<file path="src/rtl/arm_dp_pkg.sv">
// Shared definitions for the ARM data-processing control path: sequencer
// states, condition codes, DP opcodes, ALU OP codes and decode helpers.
package arm_dp_pkg;

   typedef enum logic [1:0] {
      ST_IDLE   = 2'd0,
      ST_DECODE = 2'd1,
      ST_EXEC   = 2'd2,
      ST_WB     = 2'd3
   } seq_state_e;

   // Bit positions inside the 4-bit NZCV register
   localparam int FLAG_N = 3;
   localparam int FLAG_Z = 2;
   localparam int FLAG_C = 1;
   localparam int FLAG_V = 0;

   // Condition field encodings (instr[31:28])
   localparam logic [3:0] COND_EQ = 4'h0;
   localparam logic [3:0] COND_NE = 4'h1;
   localparam logic [3:0] COND_CS = 4'h2;
   localparam logic [3:0] COND_CC = 4'h3;
   localparam logic [3:0] COND_MI = 4'h4;
   localparam logic [3:0] COND_PL = 4'h5;
   localparam logic [3:0] COND_VS = 4'h6;
   localparam logic [3:0] COND_VC = 4'h7;
   localparam logic [3:0] COND_HI = 4'h8;
   localparam logic [3:0] COND_LS = 4'h9;
   localparam logic [3:0] COND_GE = 4'hA;
   localparam logic [3:0] COND_LT = 4'hB;
   localparam logic [3:0] COND_GT = 4'hC;
   localparam logic [3:0] COND_LE = 4'hD;
   localparam logic [3:0] COND_AL = 4'hE;
   localparam logic [3:0] COND_NV = 4'hF;

   // Data-processing opcode field (instr[24:21])
   localparam logic [3:0] DP_AND = 4'h0;
   localparam logic [3:0] DP_EOR = 4'h1;
   localparam logic [3:0] DP_SUB = 4'h2;
   localparam logic [3:0] DP_RSB = 4'h3;
   localparam logic [3:0] DP_ADD = 4'h4;
   localparam logic [3:0] DP_ADC = 4'h5;
   localparam logic [3:0] DP_SBC = 4'h6;
   localparam logic [3:0] DP_RSC = 4'h7;
   localparam logic [3:0] DP_TST = 4'h8;
   localparam logic [3:0] DP_TEQ = 4'h9;
   localparam logic [3:0] DP_CMP = 4'hA;
   localparam logic [3:0] DP_CMN = 4'hB;
   localparam logic [3:0] DP_ORR = 4'hC;
   localparam logic [3:0] DP_MOV = 4'hD;
   localparam logic [3:0] DP_BIC = 4'hE;
   localparam logic [3:0] DP_MVN = 4'hF;

   // ALU OP codes, shared with the ALU
   localparam logic [4:0] ALU_AND = 5'b00000;
   localparam logic [4:0] ALU_EOR = 5'b00001;
   localparam logic [4:0] ALU_SUB = 5'b00010;
   localparam logic [4:0] ALU_RSB = 5'b00011;
   localparam logic [4:0] ALU_ADD = 5'b00100;
   localparam logic [4:0] ALU_ADC = 5'b00101;
   localparam logic [4:0] ALU_SBC = 5'b00110;
   localparam logic [4:0] ALU_RSC = 5'b00111;
   localparam logic [4:0] ALU_TST = 5'b01000;
   localparam logic [4:0] ALU_TEQ = 5'b01001;
   localparam logic [4:0] ALU_CMP = 5'b01010;
   localparam logic [4:0] ALU_CMN = 5'b01011;
   localparam logic [4:0] ALU_ORR = 5'b01100;
   localparam logic [4:0] ALU_MOV = 5'b10000;  // B-operand bypass
   localparam logic [4:0] ALU_BIC = 5'b01110;
   localparam logic [4:0] ALU_MVN = 5'b01111;

   // Map the 4-bit DP opcode onto the 5-bit ALU OP code
   function automatic logic [4:0] dp_to_alu_op(input logic [3:0] opc);
      logic [4:0] op;
      case (opc)
         DP_AND:  op = ALU_AND;
         DP_EOR:  op = ALU_EOR;
         DP_SUB:  op = ALU_SUB;
         DP_RSB:  op = ALU_RSB;
         DP_ADD:  op = ALU_ADD;
         DP_ADC:  op = ALU_ADC;
         DP_SBC:  op = ALU_SBC;
         DP_RSC:  op = ALU_RSC;
         DP_TST:  op = ALU_TST;
         DP_TEQ:  op = ALU_TEQ;
         DP_CMP:  op = ALU_CMP;
         DP_CMN:  op = ALU_CMN;
         DP_ORR:  op = ALU_ORR;
         DP_MOV:  op = ALU_MOV;
         DP_BIC:  op = ALU_BIC;
         default: op = ALU_MVN;
      endcase
      return op;
   endfunction

   // Test/compare opcodes only produce flags: S forced, no register write
   function automatic logic is_compare(input logic [3:0] opc);
      return (opc == DP_TST) || (opc == DP_TEQ) || (opc == DP_CMP) || (opc == DP_CMN);
   endfunction

   // 8-bit immediate rotated right by twice the 4-bit rotate field
   function automatic logic [31:0] rot_imm(input logic [11:0] field);
      logic [63:0] dbl;
      dbl = {24'h0, field[7:0], 24'h0, field[7:0]} >> {field[11:8], 1'b0};
      return dbl[31:0];
   endfunction

endpackage

</file>
<file path="src/rtl/arm_cond_eval.sv">
// Combinational ARM condition-code check against the stored NZCV flags.
module arm_cond_eval
   import arm_dp_pkg::*;
(
   input  logic [3:0] cond,
   input  logic [3:0] flags,
   output logic       pass
);

   logic w_n;
   logic w_z;
   logic w_c;
   logic w_v;

   assign w_n = flags[FLAG_N];
   assign w_z = flags[FLAG_Z];
   assign w_c = flags[FLAG_C];
   assign w_v = flags[FLAG_V];

   // Decide whether the instruction executes under the current flags
   always_comb begin
      // NOTE: default assignment first so no path leaves pass unassigned, which would infer a latch.
      pass = 1'b0;
      case (cond)
         COND_EQ: pass = w_z;
         COND_NE: pass = ~w_z;
         COND_CS: pass = w_c;
         COND_CC: pass = ~w_c;
         COND_MI: pass = w_n;
         COND_PL: pass = ~w_n;
         COND_VS: pass = w_v;
         COND_VC: pass = ~w_v;
         COND_HI: pass = w_c & ~w_z;
         COND_LS: pass = ~w_c | w_z;
         COND_GE: pass = (w_n == w_v);
         COND_LT: pass = (w_n != w_v);
         COND_GT: pass = ~w_z & (w_n == w_v);
         COND_LE: pass = w_z | (w_n != w_v);
         COND_AL: pass = 1'b1;
         COND_NV: pass = 1'b0;
         default: pass = 1'b0;
      endcase
   end

endmodule

</file>
<file path="src/rtl/arm_dp_sequencer.sv">
// Four-state control sequencer for ARM data-processing instructions:
// accept -> decode/condition check -> ALU execute -> register/flag writeback.
module arm_dp_sequencer
   import arm_dp_pkg::*;
#(
   parameter bit         IMM_EN    = 1'b1,
   parameter logic [3:0] FLAGS_RST = 4'h0
) (
   input  logic        clk,
   input  logic        reset_n,
   input  logic        instr_valid,
   output logic        instr_ready,
   input  logic [31:0] instr,
   output logic [3:0]  rf_raddr_a,
   output logic [3:0]  rf_raddr_b,
   output logic        op2_sel,
   output logic [31:0] op2_imm,
   output logic [4:0]  alu_op,
   output logic        alu_s,
   output logic        alu_out_en,
   output logic [3:0]  flags,
   input  logic [3:0]  alu_flags_in,
   output logic        rf_we,
   output logic [3:0]  rf_waddr,
   output logic        done,
   output logic        skipped,
   output logic        illegal
);

   seq_state_e  r_state;
   logic        r_instr_ready;
   logic [3:0]  r_flags;
   logic        r_done;
   logic        r_skipped;
   logic        r_illegal;
   logic        r_rf_we;
   logic [3:0]  r_rf_waddr;
   logic        r_alu_out_en;

   // Only the IR fields still needed after the decode cycle are kept
   logic [3:0]  r_ir_opc;
   logic [3:0]  r_ir_rd;

   logic [3:0]  r_raddr_a;
   logic [3:0]  r_raddr_b;
   logic        r_op2_sel;
   logic [31:0] r_op2_imm;
   logic [4:0]  r_alu_op;
   logic        r_alu_s;

   logic        w_accept;
   logic        w_release;
   logic        w_cond_pass;
   logic        w_illegal;
   logic        w_imm;

   // The condition is evaluated on the incoming word at acceptance: flags
   // only change at the end of WB, so they are identical in the DECODE
   // cycle, and this lets done/skipped/illegal leave a register in cycle 1.
   arm_cond_eval u_cond_eval (
      .cond  (instr[31:28]),
      .flags (r_flags),
      .pass  (w_cond_pass)
   );

   assign w_imm     = instr[25] & IMM_EN;
   assign w_illegal = (instr[27:26] != 2'b00) | (instr[25] & ~IMM_EN);
   assign w_accept  = (r_state == ST_IDLE) & instr_valid;
   assign w_release = ((r_state == ST_DECODE) & (r_skipped | r_illegal)) | (r_state == ST_WB);

   // Control FSM: state, handshake, retire pulses, write strobe and flags
   always_ff @(posedge clk or negedge reset_n) begin
      if (!reset_n) begin
         r_state       <= ST_IDLE;
         r_instr_ready <= 1'b1;
         r_flags       <= FLAGS_RST;
         r_done        <= 1'b0;
         r_skipped     <= 1'b0;
         r_illegal     <= 1'b0;
         r_rf_we       <= 1'b0;
         r_rf_waddr    <= 4'h0;
         r_alu_out_en  <= 1'b0;
         r_ir_opc      <= 4'h0;
         r_ir_rd       <= 4'h0;
      end else begin
         // NOTE: non-blocking assignments so every register samples pre-edge values, independent of statement order.
         r_done    <= 1'b0;
         r_skipped <= 1'b0;
         r_illegal <= 1'b0;
         r_rf_we   <= 1'b0;
         case (r_state)
            ST_IDLE: begin
               if (instr_valid) begin
                  r_ir_opc      <= instr[24:21];
                  r_ir_rd       <= instr[15:12];
                  r_instr_ready <= 1'b0;
                  r_state       <= ST_DECODE;
                  if (w_illegal) begin
                     r_done    <= 1'b1;
                     r_illegal <= 1'b1;
                  end else if (!w_cond_pass) begin
                     r_done    <= 1'b1;
                     r_skipped <= 1'b1;
                  end
               end
            end
            ST_DECODE: begin
               if (r_skipped || r_illegal) begin
                  r_state       <= ST_IDLE;
                  r_instr_ready <= 1'b1;
               end else begin
                  r_state      <= ST_EXEC;
                  r_alu_out_en <= 1'b1;
               end
            end
            ST_EXEC: begin
               r_state    <= ST_WB;
               r_done     <= 1'b1;
               r_rf_we    <= ~is_compare(r_ir_opc);
               r_rf_waddr <= r_ir_rd;
            end
            ST_WB: begin
               if (r_alu_s) begin
                  r_flags <= alu_flags_in;
               end
               r_state       <= ST_IDLE;
               r_instr_ready <= 1'b1;
               r_alu_out_en  <= 1'b0;
               r_rf_waddr    <= 4'h0;
            end
            default: begin
               r_state       <= ST_IDLE;
               r_instr_ready <= 1'b1;
               r_alu_out_en  <= 1'b0;
               r_rf_waddr    <= 4'h0;
            end
         endcase
      end
   end

   // Decoded operand controls: loaded on acceptance, held until retire, then zeroed
   always_ff @(posedge clk or negedge reset_n) begin
      if (!reset_n) begin
         r_raddr_a <= 4'h0;
         r_raddr_b <= 4'h0;
         r_op2_sel <= 1'b0;
         r_op2_imm <= 32'h0;
         r_alu_op  <= 5'h0;
         r_alu_s   <= 1'b0;
      end else if (w_accept) begin
         r_raddr_a <= instr[19:16];
         r_raddr_b <= instr[3:0];
         r_op2_sel <= w_imm;
         r_op2_imm <= w_imm ? rot_imm(instr[11:0]) : 32'h0;
         r_alu_op  <= dp_to_alu_op(instr[24:21]);
         r_alu_s   <= instr[20] | is_compare(instr[24:21]);
      end else if (w_release) begin
         r_raddr_a <= 4'h0;
         r_raddr_b <= 4'h0;
         r_op2_sel <= 1'b0;
         r_op2_imm <= 32'h0;
         r_alu_op  <= 5'h0;
         r_alu_s   <= 1'b0;
      end
   end

   assign instr_ready = r_instr_ready;
   assign rf_raddr_a  = r_raddr_a;
   assign rf_raddr_b  = r_raddr_b;
   assign op2_sel     = r_op2_sel;
   assign op2_imm     = r_op2_imm;
   assign alu_op      = r_alu_op;
   assign alu_s       = r_alu_s;
   assign alu_out_en  = r_alu_out_en;
   assign flags       = r_flags;
   assign rf_we       = r_rf_we;
   assign rf_waddr    = r_rf_waddr;
   assign done        = r_done;
   assign skipped     = r_skipped;
   assign illegal     = r_illegal;

endmodule

</file>
<file path="config.mk">
export PLATFORM = ihp-sg13g2
export DESIGN_NAME = arm_dp_sequencer
export DESIGN_NICKNAME = d
export VERILOG_FILES = /design/src/rtl/arm_dp_pkg.sv /design/src/rtl/arm_cond_eval.sv /design/src/rtl/arm_dp_sequencer.sv
export SDC_FILE = /design/constraint.sdc
export NUM_CORES = 1
export LEC_CHECK = 0
export ABC_AREA = 1
export ABC_CLOCK_PERIOD_IN_PS = 1800
export BUFFER_PORTS_ARGS = -buffer_cell sg13g2_buf_2
export CAP_MARGIN = 5
export CORE_MARGIN = 20
export CORE_UTILIZATION = 41
export CTS_CLUSTER_SIZE = 4
export DETAILED_ROUTE_END_ITERATION = 10
export PLACE_DENSITY = 0.77
export SKIP_CTS_REPAIR_TIMING = 1
export SYNTH_ARGS = -nofsm -noshare
export SYNTH_HDL_FRONTEND = slang
export SYNTH_SLANG_ARGS = --single-unit
</file>
<file path="constraint.sdc">
create_clock -name clk -period 1.8 [get_ports clk]
set_input_delay 0.09 -clock clk [delete_from_list [all_inputs] [get_ports clk]]
set_output_delay 0.09 -clock clk [all_outputs]
set_load 0.05 [all_outputs]
</file>
### Yosys cells after proc, flatten, opt, wreduce, memory -nomap -nowiden

Memory sizes are Yosys's and may differ from the RTL's.
Cells that the tools add are included.
W data, S select, Z words.

| storage, ports and cells | value |
|---|---|
| flip-flop bits (word level) | 71 |
| bits in read-only memories | 80 |
| input port bits | 39 |
| output and inout port bits | 61 |
| word-level logic and storage cells | 114 |
| memories kept | 1 |

| operators by class | value |
|---|---|
| eq/ne operators | 31 |
| shift-type cells | 1 |
| multiplexer cells | 32 |
| bitwise gates (word level) | 14 |
| reductions and logical operators | 18 |

Memories:

| name | depth | width | rd ports | clocked after memory_dff | write ports | RTL line | source |
|---|---|---|---|---|---|---|---|
| (no name shown) | 16 | 5 | 1 | 0 | 0 | arm_dp_pkg.sv:75 | `case (opc)` |

Operators with widths:

| cell | number |
|---|---|
| $mux W32 | 3 |
| $eq A4 B4 Y1 const B | 16 |
| $shr A40 B5 Y32 | 1 |
| $eq A4 B3 Y1 const B | 4 |
| $mux W1 | 16 |
| $pmux W1 S16 | 1 |
| $mux W4 | 3 |
| $mux W5 | 2 |
| $eq A4 B2 Y1 const B | 2 |
| $pmux W2 S4 | 1 |
| $pmux W4 S2 | 1 |
| $reduce_bool A2 Y1 | 4 |
| $logic_or A1 B1 Y1 | 7 |
| $reduce_and A2 Y1 | 3 |
| $not A1 Y1 | 5 |
| $or A1 B1 Y1 | 5 |
| $and A1 B1 Y1 | 4 |
| $eq A2 B2 Y1 const B | 2 |
| $eq A4 B1 Y1 const B | 1 |
| $logic_not A4 Y1 | 1 |
| $mux W2 | 2 |
| $ne A2 B2 Y1 const B | 2 |
| $pmux W1 S2 | 2 |
| $pmux W1 S3 | 1 |
| 7 further kinds | 7 |

### Logic depth before layout (Yosys ltp)

Gate-level depths: netlist of the first run.

| depth | value |
|---|---|
| depth in word-level cells | 7 |
| mapped depth | 9 |
| depth with buffers taken out | 9 |

### By module

From an unflattened synthesis of the first run, not the netlist that was laid out.

| second synthesis, totals | value |
|---|---|
| cell total of the unflattened synthesis | 409 |
| area total of the unflattened synthesis | 6152.6 µm² |

Modules (own cells, without submodules):

| module | times used | cells each | area each (µm²) |
|---|---|---|---|
| arm_dp_sequencer | 1 | 370 | 5787.9 |
| arm_cond_eval | 1 | 39 | 364.7 |

### Worst setup path before layout of the first run

No wires, ideal clock.

| path | value |
|---|---|
| path kind | register to register |
| start | register r_flags[0] (netlist: flags[0]) |
| end | register r_done (netlist: done) |
| setup time | 117 ps |
| arrival | 910 ps |
| required time | 1683 ps |
| slack | 772 ps |
| cell stages (with the launch flop) | 9 |
| buffers on the path | 0 |
| period minus slack after synthesis | 1028 ps |
| path through | dfrbpq_1 > xor2_1 > nand2_1 > nand2_1 > nand2_1 > nor2b_1 > nor2_1 > nand2_1 > nand2_1 |

| on the way | value |
|---|---|
| word-level cells in the longest chain between the ends | 7 |
| elaborated cells between the ends (all ways) | 10 |
| those cells by class | eq/ne (2); mux (5); bitwise (3) |

Ends and longest elaborated chain:

| element | RTL line | source |
|---|---|---|
| from (decl) | arm_dp_sequencer.sv:32 | `logic [3:0] r_flags;` |
| from (signal assigned) | arm_dp_sequencer.sv:124 | `r_flags <= alu_flags_in;` |
| $ne A1 B1 Y1 or $eq A1 B1 Y1 (tied branches) | - |  |
| $or A1 B1 Y1 or $and A1 B1 Y1 (tied branches) | arm_cond_eval.sv:38, arm_cond_eval.sv:37 |  |
| $pmux W1 S16 * | arm_cond_eval.sv:24 | `case (cond)` |
| $mux W1 * | arm_dp_sequencer.sv:101 | `end else if (!w_cond_pass) begin` |
| $mux W1 * | arm_dp_sequencer.sv:98 | `if (w_illegal) begin` |
| $mux W1 * | arm_dp_sequencer.sv:93 | `if (instr_valid) begin` |
| $pmux W1 S2 * | arm_dp_sequencer.sv:91 | `case (r_state)` |
| to (signal assigned) | arm_dp_sequencer.sv:87 | `r_done <= 1'b0;` |
| to (signal assigned) | arm_dp_sequencer.sv:99 | `r_done <= 1'b1;` |
| to (signal assigned) | arm_dp_sequencer.sv:102 | `r_done <= 1'b1;` |
| to (decl) | arm_dp_sequencer.sv:33 | `logic r_done;` |

Every way passes the cells marked *; elsewhere a longest branch is shown, timed or not.
A chain may end at the register's enable or synchronous reset.

### Worst setup path in the final report of the first run

| path | value |
|---|---|
| start | register r_state[1] |
| end | register r_op2_imm[6] (netlist: op2_imm[6]) |

| on the way | value |
|---|---|
| word-level cells in the longest chain between the ends | 4 |
| elaborated cells between the ends (all ways) | 8 |
| those cells by class | eq/ne (2); mux (1); bitwise (3); reduce/logical (2) |

Ends and longest elaborated chain:

| element | RTL line | source |
|---|---|---|
| from (decl) | arm_dp_sequencer.sv:30 | `seq_state_e r_state;` |
| from (signal assigned) | arm_dp_sequencer.sv:74 | `r_state <= ST_IDLE;` |
| from (signal assigned) | arm_dp_sequencer.sv:97 | `r_state <= ST_DECODE;` |
| from (signal assigned) | arm_dp_sequencer.sv:109 | `r_state <= ST_IDLE;` |
| $eq A2 B1 Y1 | arm_dp_sequencer.sv:69 | `assign w_release = ((r_state == ST_DECODE) & (r_skipped \| r_illegal)) \| (r_state == ST_WB);` |
| $and A1 B1 Y1 | arm_dp_sequencer.sv:69 |  |
| $or A1 B1 Y1 | arm_dp_sequencer.sv:69 |  |
| $reduce_bool A2 Y1 (no line) | - |  |
| to (signal assigned) | arm_dp_sequencer.sv:154 | `r_op2_imm <= w_imm ? rot_imm(instr[11:0]) : 32'h0;` |
| to (decl) | arm_dp_sequencer.sv:47 | `logic [31:0] r_op2_imm;` |

Parallel ways exist; a longest one is shown, timed or not.

==> results of run 1 <==
[sequential cells by signal, indices dropped and copies added, names as in the netlist]
| name | count |
|---|---|
| op2_imm | 32 |
| alu_op | 5 |
| flags | 4 |
| r_ir_rd | 4 |
| rf_raddr_a | 4 |
| rf_raddr_b | 4 |
| rf_waddr | 4 |
| r_ir_opc | 2 |
| r_state | 2 |
| alu_out_en | 1 |
| alu_s | 1 |
| done | 1 |
| illegal | 1 |
| instr_ready | 1 |
| op2_sel | 1 |
| rf_we | 1 |
| skipped | 1 |
[path summary, 6_finish.rpt]
| check | slack [ns] | end |
|---|---|---|
| setup reg to reg | 0.40 | op2_imm[6] |
| hold / removal | 0.005 | alu_op[1] |
| max in group asynchronous | 0.82 | op2_imm[7] |
| min in group asynchronous | 0.35 | op2_sel |
| setup / recovery | 0.40 | op2_imm[6] |
| hold reg to reg | 0.29 | op2_imm[0] |
[synth_stat cells]
cell type,instances
nor2_2,2
a21oi_1,18
and2_1,2
inv_2,1
or2_1,1
nand2b_1,2
a21o_1,1
nor3_1,4
mux2_1,11
inv_1,50
nand2_2,3
buf_1,6
buf_4,1
xor2_1,1
buf_8,1
nor2b_1,3
nand2_1,108
nor2_1,12
nand3b_1,1
xnor2_1,1
o21ai_1,46
or3_1,1
dfrbpq_1,69
buf_2,7
a22oi_1,1
and3_1,2
nand3_1,39
[area by class of cell]
class | count | area, um^2
clock buffers | 17 | 392
clock inverters | 11 | 59.9
fillers | 786 | 6350
inverters | 51 | 279
multi-input cells | 259 | 2270
flip-flops and latches | 69 | 3380
repair buffers | 152 | 1490
[worst register-to-register path: stages (launching register included)]
cell and delay (ns):
dfrbpq_1 0.25, nor2_2 0.08, nand2_2 0.11, inv_2 0.10, nand2_2 0.08, nor2b_1 0.25, buf_1 0.24, nand3_1 0.12
nand3_1 0.06
[logic make-up after synthesis]
kind of cell | after synthesis | share of synthesized area [%]
DFF | 69 | 55.6
buffers and inverters | 66 | 6.99
xor gates and xnor gates | 2 | 0.478
muxes | 11 | 3.28
and+or+nand+nor | 180 | 23.7
AOI/OAI and AO/OA | 66 | 9.94
[power by group]
group	internal, uW	switching [uW]
Sequential	2720	192
Combinational	538	1210
Clock	687	431
Total	3940	1830
[metal layers]
metal / GRT usage, % / part of all wire (%) / up-vias
Metal5: 0 / 0.014 / -
Metal4: 0 / 3.9 / 2
Metal3: 11.0 / 42 / 81
Metal2: 18.7 / 54 / 1444
Metal1: - / - / 1641
[metrics by stage]
stage               util [%]  setup WS [ns]
floorplan                  -          0.772
global placement        49.5          0.509
detailed placement      49.5          0.415
CTS                     52.7          0.404
global route            55.3          0.259
finish                  55.3          0.401
==> flow_summary_export.csv, run 1 <==
group,metric,value,unit
global_route,groute.usage.overall,7.21,%
critical_path,start_kind,"register",
routing,wl_metal4,545,um
routing,drt-vias-per-instance,5.67,
cells_and_area,layout_commonest_cell,"nand2_1",
placed_design,dp_cells,508,
logic_synthesis,synthTopCellsByArea,"dfrbpq_1 56%, nand2_1 13%, o21ai_1 6.9%",
routing,drt_wl_total,13900,um
job,drv_cap,0,
cts,ctsRootBufferMaster,"buf_4",
routing,wl_metal2,7530,um
cells_and_area,antenna_cells,0,
placed_design,io_buffers,99,
power,total_power,5780,uW
routing,drc,0,
timing,slew_headroom,88.3,%
placed_design,place_area,7050,um^2
timing,hold_ws,0.00511,ns
logic_synthesis,ys_seq_area_share,55.6,%
cts,numCtsBuffers,17,
power,p_per_area,734,nW/um^2
critical_path,cp.depth,8,
worst_hold_path,hold_path.class,"input pin to register",
critical_path,cp_max_fo,8,
timing,skew,0.00385,ns
logic_synthesis,yosysUniqueCellTypes,27,
critical_path,rr_worst_depth,8,
logic_synthesis,syn_area,6080,um^2
critical_path,path_cells,"nor2_2, nand2_2, inv_2, nand2_2, nor2b_1, buf_1, nand3_1, nand3_1",
cts,cts-htree-levels,4,
critical_path,required,2.01,ns
timing,period_share,77.7,%
logic_synthesis,yosys_warnings,1,
critical_path,arrival,1.61,ns
timing,final_hold_viol_count,0,
timing,fmax,715,MHz
critical_path,rr_startpoint,"r_state[1]",
global_route,grt_pass1_vias,3148,
critical_path,worstSetupEndpointType,"register",
logic_synthesis,synth_seq_cells,69,
global_route,grt_overflow,0,
cts,cts.sinks,69,
global_route,grt_max_degree,17,
timing,tightest_slew,0.292,ns
routing,num_vias,3168,
placed_design,hpwl,10900,um
die,ios,100,
logic_synthesis,synth_top_area_cell,"dfrbpq_1",
logic_synthesis,synth.avg_cell_area,15.4,um^2
placed_design,place.gp.congestion,0.529,
power,p_leak,0.448,uW
run_status,status,"complete, but fails checks",
cells_and_area,synthToLayoutAreaGrowth,29.6,%
die,die_x,162,um
logic_synthesis,syn_inst,394,
cells_and_area,drive_above_1_share,22.0,%
critical_path,critPathMaxStageDelay,0.25,ns
logic_synthesis,synth_top_cell_area_share,55.6,%
power,max-vdd-ir-drop,0.00873,V
timing,finalCriticalPeriod,1.40,ns
cts,clockBufferDepth,2,
die,dieArea,26200,um^2
routing,wl_metal3,5820,um
critical_path,path_buf_inv,2,
timing,drv_fanout,1,
global_route,grt_pass1_wl,21100,um
critical_path,setup.worst_path.start,"r_state[1]",
logic_synthesis,syn-num-nets,433,
critical_path,path_delay_family,"simple AND/OR/NAND/NOR gates",
timing,slew_violations,0,
worst_hold_path,hp-start,"instr[22]",
die,die_h,162,um
cts,clkLatencyLatePin,0.33,ns
critical_path,crit_slowest_cell,"dfrbpq_1",
cells_and_area,mostFrequentLayoutCells,"108 x nand2_1, 100 x buf_2, 69 x dfrbpq_1, 61 x inv_1, 46 x o21ai_1",
worst_hold_path,worstHoldPathCells,3,
timing,fin_tns_setup,0,ns
routing,drt-initial-drc-count,140,
global_route,antenna_found_initial,0,
routing,final_antenna_net_count,0,
cells_and_area,design_area,7880,um^2
critical_path,critical_path_class,"register to register",
cts,tritoncts,"done",
die,start_util,42.7,%
routing,routedWlPerCell,24.8,um
timing,rsz0062_at_grt,"no",
cts,path_clk_slew,0.03,ns
die,core_area,14200,um^2
die,rows,31,
timing,report.final.setup_viol,0,
cells_and_area,finalNonFillerCells,559,
run_status,violations,"max-fanout violations",
cells_and_area,final_net_count,589,
die,tap_cells,0,
routing,drtPass1Iterations,4,
Note: power is estimated with default switching activity, not from simulation.
==> inputs of run 2 (changes only) <==
--- a/config.mk
+++ b/config.mk
@@ -5,8 +5,8 @@
 export SDC_FILE = /design/constraint.sdc
 export NUM_CORES = 1
 export LEC_CHECK = 0
-export ABC_AREA = 1
-export ABC_CLOCK_PERIOD_IN_PS = 1800
+export ABC_AREA = 0
+export ABC_CLOCK_PERIOD_IN_PS = 1300
 export BUFFER_PORTS_ARGS = -buffer_cell sg13g2_buf_2
 export CAP_MARGIN = 5
 export CORE_MARGIN = 20
==> constraint.sdc (replaced) <==
create_clock -name clk -period 1.3 [get_ports clk]
set_input_delay 0.065 -clock clk [delete_from_list [all_inputs] [get_ports clk]]
set_output_delay 0.065 -clock clk [all_outputs]
set_load 0.05 [all_outputs]
==> run 2 against run 1 <==
The run still ends with max-fanout violations unresolved. Non-clock buffer count rose by 10. Register-to-register slack lost 0.23 ns. Global-route usage is 0.42 points lower. Clock power up 37%. Fmax up 23%. Largest cell class unchanged. Largest power group unchanged.
==> flow_summary_export.csv, run 2 <==
group,metric,value,unit
run_status,status,"complete, but fails checks",
run_status,violations,"max-fanout violations",
critical_path,reg2reg_slack,0.17,ns
timing,drv_fanout,1,
timing,rsz0062_at_grt,"no",
power,swShare,30.8,%
timing,fin_tns_setup,0,ns
cts,ctsRootBufferMaster,"buf_4",
critical_path,required,1.50,ns
routing,drc,0,
cells_and_area,finalNonFillerCells,500,
timing,finalCriticalPeriod,1.13,ns
placed_design,place.gp.congestion,0.553,
placed_design,hpwl,10400,um
global_route,grt-busiest-layer,"Metal2",
global_route,grt_pass1_wl,19300,um
critical_path,start_kind,"register",
cts,clkLatencyLatePin,0.33,ns
global_route,metal3_usage,11.1,%
timing,period_share,87.2,%
cts,cts-htree-levels,4,
logic_synthesis,synth_commonest_cells,"69 x dfrbpq_1, 54 x nand2_1, 33 x o21ai_1",
global_route,grt_max_degree,17,
global_route,use_metal4,0,%
placed_design,dp_cells,445,
logic_synthesis,yosysMostFrequentCell,"dfrbpq_1",
critical_path,crit_slowest_cell,"dfrbpq_1",
routing,drt-vias-per-instance,5.70,
cells_and_area,largest_register_ffs,32,
power,total_power,7960,uW
logic_synthesis,synth.avg_cell_area,17.8,um^2
power,p_int,5510,uW
logic_synthesis,syn_area,5810,um^2
logic_synthesis,syn-num-nets,365,
cts,numCtsBuffers,17,
critical_path,path_cells,"or2_1, o21ai_1, and2_1, buf_8, buf_1, nand2_1, o21ai_1",
critical_path,worstSetupEndpointType,"register",
logic_synthesis,ys.flop_type,"dfrbpq_1",
critical_path,crit_top_cell,"o21ai_1",
logic_synthesis,synth_top_area_cell,"dfrbpq_1",
critical_path,path_delay_family,"simple AND/OR/NAND/NOR gates",
logic_synthesis,yosys_warnings,1,
timing,tightest_slew,0.280,ns
placed_design,io_buffers,99,
routing,drt_wl_total,13200,um
critical_path,path_buf_inv,2,
cells_and_area,design_area,7720,um^2
die,tap_cells,0,
die,die_x,159,um
die,start_util,43.2,%
global_route,grt_overflow,0,
critical_path,cp_max_fo,7,
placed_design,place_area,6820,um^2
timing,hold_ws,0.0290,ns
timing,report.final.setup_viol,0,
critical_path,critical_path_class,"register to register",
critical_path,arrival,1.33,ns
cts,clockBufferDepth,2,
timing,slew_headroom,88.8,%
power,pwr-share-comb,30.4,%
timing,fmax,882,MHz
cells_and_area,antenna_cells,0,
cts,cts.sinks,69,
timing,final_hold_viol_count,0,
die,dieArea,25300,um^2
die,core_area,13400,um^2
global_route,grt_pass1_vias,2868,
global_route,metal2_usage,16.7,%
global_route,antenna_found_initial,0,
logic_synthesis,ys_seq_area_share,58.2,%
logic_synthesis,synth_top_cell_area_share,58.2,%
power,p_sw,2450,uW
logic_synthesis,synth_seq_cells,69,
logic_synthesis,yosysUniqueCellTypes,29,
critical_path,critPathMaxStageDelay,0.18,ns
die,ios,100,
die,rows,30,
die,die_h,159,um
routing,drtPass1Iterations,6,
cells_and_area,drive_above_1_share,24.8,%
cts,tritoncts,"done",
logic_synthesis,syn_inst,326,
timing,skew,0.00220,ns
cts,path_clk_slew,0.03,ns
cells_and_area,synthToLayoutAreaGrowth,32.7,%
routing,drt-initial-drc-count,115,
logic_synthesis,synthTopCellsByArea,"dfrbpq_1 58%, nand2_1 6.7%, a22oi_1 5.4%",
cells_and_area,layout_commonest_cell,"buf_2",
power,p_leak,0.411,uW
power,max-vdd-ir-drop,0.0200,V
power,power_frac_clock,19.2,%
routing,final_antenna_net_count,0,
cells_and_area,mostFrequentLayoutCells,"101 x buf_2, 69 x dfrbpq_1, 54 x nand2_1, 38 x inv_1",
cells_and_area,final_net_count,530,
power,p_per_area,1030,nW/um^2
power,power_frac_seq,50.4,%
global_route,groute.usage.overall,6.79,%
worst_hold_path,hold_path.class,"input pin to register",
job,drv_cap,0,
routing,num_vias,2848,
routing,routedWlPerCell,26.3,um
timing,slew_violations,0,
-- run 2: changes by cell type in the layout (fill, tap and decap cells not counted), sizes merged, moves of 8 or more --
cell and delta:
o21ai -13, nand3 -34, nor2b +8, inv -22, a22oi +28, nand2 -57
-- run 2: worst register-to-register path: cells and delay by family (launching register included) --
| kind | cells | stage delay, ns |
|---|---|---|
| AO/OA/AOI/OAI | 2 | 0.17 |
| buffers and inverters | 2 | 0.26 |
| flip-flops | 1 | 0.18 |
| AND/OR/NAND/NOR | 3 | 0.40 |
-- run 2: per-layer routing --
| metal | up-vias | wire (um) |
|---|---|---|
| Metal5 | - | 0 |
| Metal4 | 0 | 246 |
| Metal3 | 55 | 5850 |
| Metal2 | 1278 | 7060 |
| Metal1 | 1515 | - |
-- run 2: layout make-up --
cell class	count	area (um^2)
Fill cell	724	5730
Sequential cell	69	3380
Multi-Input combinational cell	212	2090
Timing Repair Buffer	162	1620
Clock buffer	17	392
Inverter	29	172
Clock inverter	11	59.9
-- run 2: metrics by stage --
| step | util (%) | setup slack [ns] |
|---|---|---|
| 2_1_floorplan | - | 0.213 |
| 3_3_place_gp | 50.8 | 0.197 |
| 3_5_place_dp | 50.8 | 0.182 |
| 4_1_cts | 54.1 | 0.162 |
| 5_1_grt | 57.4 | 0.0549 |
| 6_report | 57.4 | 0.167 |
-- run 2: kinds of logic after synthesis --
family	synth area share (%)
flip-flops	58.2
multiplexers	4.37
AO/OA/AOI/OAI	14.7
AND/OR/NAND/NOR	16.1
buffers and inverters	5.87
XOR/XNOR	0.749
-- run 2: final timing paths --
path,from,end,cells past startpoint
setup / recovery,illegal,op2_imm[29],7
hold / removal,instr[26],illegal,3
setup reg to reg,illegal,op2_imm[29],7
hold reg to reg,op2_imm[9],op2_imm[9],2
max in group asynchronous,reset_n,rf_raddr_a[3],4
min in group asynchronous,reset_n,alu_out_en,2
-- run 2: power groups by stage --
stage	Sequential (uW)	Clock (uW)	Combinational [uW]
CTS	4010	1560	2400
global route	4060	1650	2600
detailed placement	4040	0	2380
global placement	4030	0	2340
finish	4010	1530	2420
floorplan	4760	0	882
==> inputs of run 3 (changes only) <==
--- a/config.mk
+++ b/config.mk
@@ -14,6 +14,7 @@
 export CTS_CLUSTER_SIZE = 4
 export DETAILED_ROUTE_END_ITERATION = 10
 export PLACE_DENSITY = 0.77
+export SETUP_SLACK_MARGIN = 0.4
 export SKIP_CTS_REPAIR_TIMING = 1
 export SYNTH_ARGS = -nofsm -noshare
 export SYNTH_HDL_FRONTEND = slang
==> run 3 against run 2 <==
The flow finishes with violations (negative hold slack, max-fanout violations). Critical path type unchanged. Sequential share of layout area decreased by 2.7 points. First-iteration DRC count rose by 130%. Clock power is 5% higher. Core utilization grew 4.0 points. Clock-buffer cell count increased by 4. Clock skew is 0.0012 ns higher. Highest routed layer is now Metal5. Non-clock buffer count up 17. Register-to-register slack improved by 0.09 ns. Sequential power about the same. Die area unchanged. Global-route usage rose by 0.20 points. Power increased by 9.8%.
==> flow_summary_export.csv, run 3 (synthesis results as in run 2) <==
group,metric,value,unit
cells_and_area,drive_above_1_share,34.4,%
cts,clkLatencyLatePin,0.33,ns
cts,cts-htree-levels,4,
die,die_h,159,um
power,p_leak,0.397,uW
cells_and_area,largest_register_ffs,32,
cts,clockBufferDepth,2,
critical_path,cp_max_fo,8,
die,tap_cells,0,
cells_and_area,synthToLayoutAreaGrowth,42.0,%
cts,numCtsBuffers,17,
placed_design,io_buffers,99,
timing,drv_fanout,1,
global_route,grt_overflow,0,
die,rows,30,
die,die_x,159,um
job,drv_cap,0,
timing,fin_tns_setup,0,ns
routing,drtPass1Iterations,4,
cts,tritoncts,"done",
routing,routedWlPerCell,27.6,um
placed_design,place.gp.congestion,0.527,
timing,slew_violations,0,
global_route,grt_max_degree,17,
die,core_area,13400,um^2
critical_path,arrival,1.24,ns
placed_design,dp_cells,445,
die,start_util,43.2,%
critical_path,rr_worst_depth,7,
routing,num_vias,3022,
timing,finalCriticalPeriod,1.04,ns
timing,report.final.setup_viol,0,
cells_and_area,mostFrequentLayoutCells,"106 x buf_2, 62 x dfrbpq_1, 41 x buf_1, 38 x inv_1, 33 x o21ai_1",
critical_path,worstSetupEndpointType,"register",
critical_path,critical_path_class,"register to register",
global_route,groute.usage.overall,6.98,%
critical_path,crit_slowest_cell,"dfrbpq_2",
die,ios,100,
worst_hold_path,holdPathEnd,"alu_op[4]",
critical_path,reg2reg_slack,0.26,ns
worst_hold_path,hp-start,"instr[24]",
power,max-vdd-ir-drop,0.0200,V
die,dieArea,25300,um^2
critical_path,critPathMaxStageDelay,0.18,ns
cells_and_area,final_net_count,547,
timing,tightest_slew,0.269,ns
cts,cts.sinks,69,
power,p_per_area,1060,nW/um^2
routing,final_antenna_net_count,0,
routing,drt_wl_total,14400,um
worst_hold_path,hold_path.class,"input pin to register",
timing,period_share,80.4,%
critical_path,start_kind,"register",
timing,slew_headroom,89.3,%
timing,fmax,957,MHz
cells_and_area,layout_commonest_cell,"buf_2",
routing,drc,0,
worst_hold_path,worstHoldPathCells,3,
cells_and_area,finalNonFillerCells,521,
critical_path,worst_r2r_endpoint,"op2_imm[12]",
routing,drt-initial-drc-count,267,
cts,ctsRootBufferMaster,"buf_4",
critical_path,required,1.49,ns
timing,hold_ws,-0.00727,ns
critical_path,rr_startpoint,"illegal",
global_route,antenna_found_initial,0,
run_status,status,"complete, but fails checks",
run_status,violations,"negative hold slack, max-fanout violations",
placed_design,hpwl,10400,um
timing,skew,0.00337,ns
global_route,grt_pass1_wl,19900,um
routing,drt-vias-per-instance,5.80,
cells_and_area,antenna_cells,0,
cts,path_clk_slew,0.03,ns
global_route,grt_pass1_vias,2944,
timing,rsz0062_at_grt,"yes",
critical_path,path_cells,"or2_1, o21ai_1, and2_2, buf_16, buf_16, nand2_1, o21ai_1",
timing,final_hold_viol_count,2,
run 3: cell types whose count changed in the layout (fill, tap and decap cells not counted), moves of 5 or more:
cell,before,now
buf_1,33,41
buf_16,0,5
buf_2,101,106
dfrbpq_1,69,62
dfrbpq_2,0,7
nand2_1,54,27
nand2_2,0,27
run 3: cell type report:
type	instances	area, um^2
inverters	29	172
fillers	653	5190
repair buffers	179	1980
clock inverters	11	59.9
flip-flops and latches	69	3390
multi-input cells	212	2230
clock buffers	21	421
run 3: worst max-delay path by stage:
stage	start	endpoint	cells after the start
after floorplan	skipped	op2_imm[17]	7
after global placement	r_state[0]	op2_imm[23]	7
after detailed placement	r_state[0]	op2_imm[22]	7
after CTS	r_state[0]	op2_imm[22]	7
after global routing	illegal	op2_imm[12]	7
final	illegal	op2_imm[12]	7
run 3: metal layers:
| metal | global-route usage, % | vias up | wire length [um] |
|---|---|---|---|
| Metal5 | 0 | - | 7 |
| Metal1 | - | 1542 | - |
| Metal3 | 10.7 | 70 | 5840 |
| Metal2 | 18.1 | 1408 | 8200 |
| Metal4 | 0 | 2 | 318 |
run 3: per-stage QoR:
step	utilization [%]	setup WS, ns	instance area [um^2]	total power [uW]
5_1_grt	61.4	0.164	8250	9070
3_5_place_dp	51.0	0.155	6860	6480
6_report	61.4	0.255	8250	8740
2_1_floorplan	-	0.325	5890	5780
3_3_place_gp	51.0	0.158	6860	6410
4_1_cts	54.6	0.143	7340	8080
run 3: where the power goes:
group | total [uW] | switching (uW) | internal (uW)
combinational | 3100 | 1830 | 1270
clock | 1610 | 628 | 987
sequential | 4030 | 255 | 3770
total | 8740 | 2710 | 6030
run 3: critical path, delay by kind of cell, from the launching register on:
| kind | cells | cell delay, ns |
|---|---|---|
| flops | 1 | 0.18 |
| simple gates | 3 | 0.35 |
| compound gates | 2 | 0.18 |
| buf+inv | 2 | 0.18 |
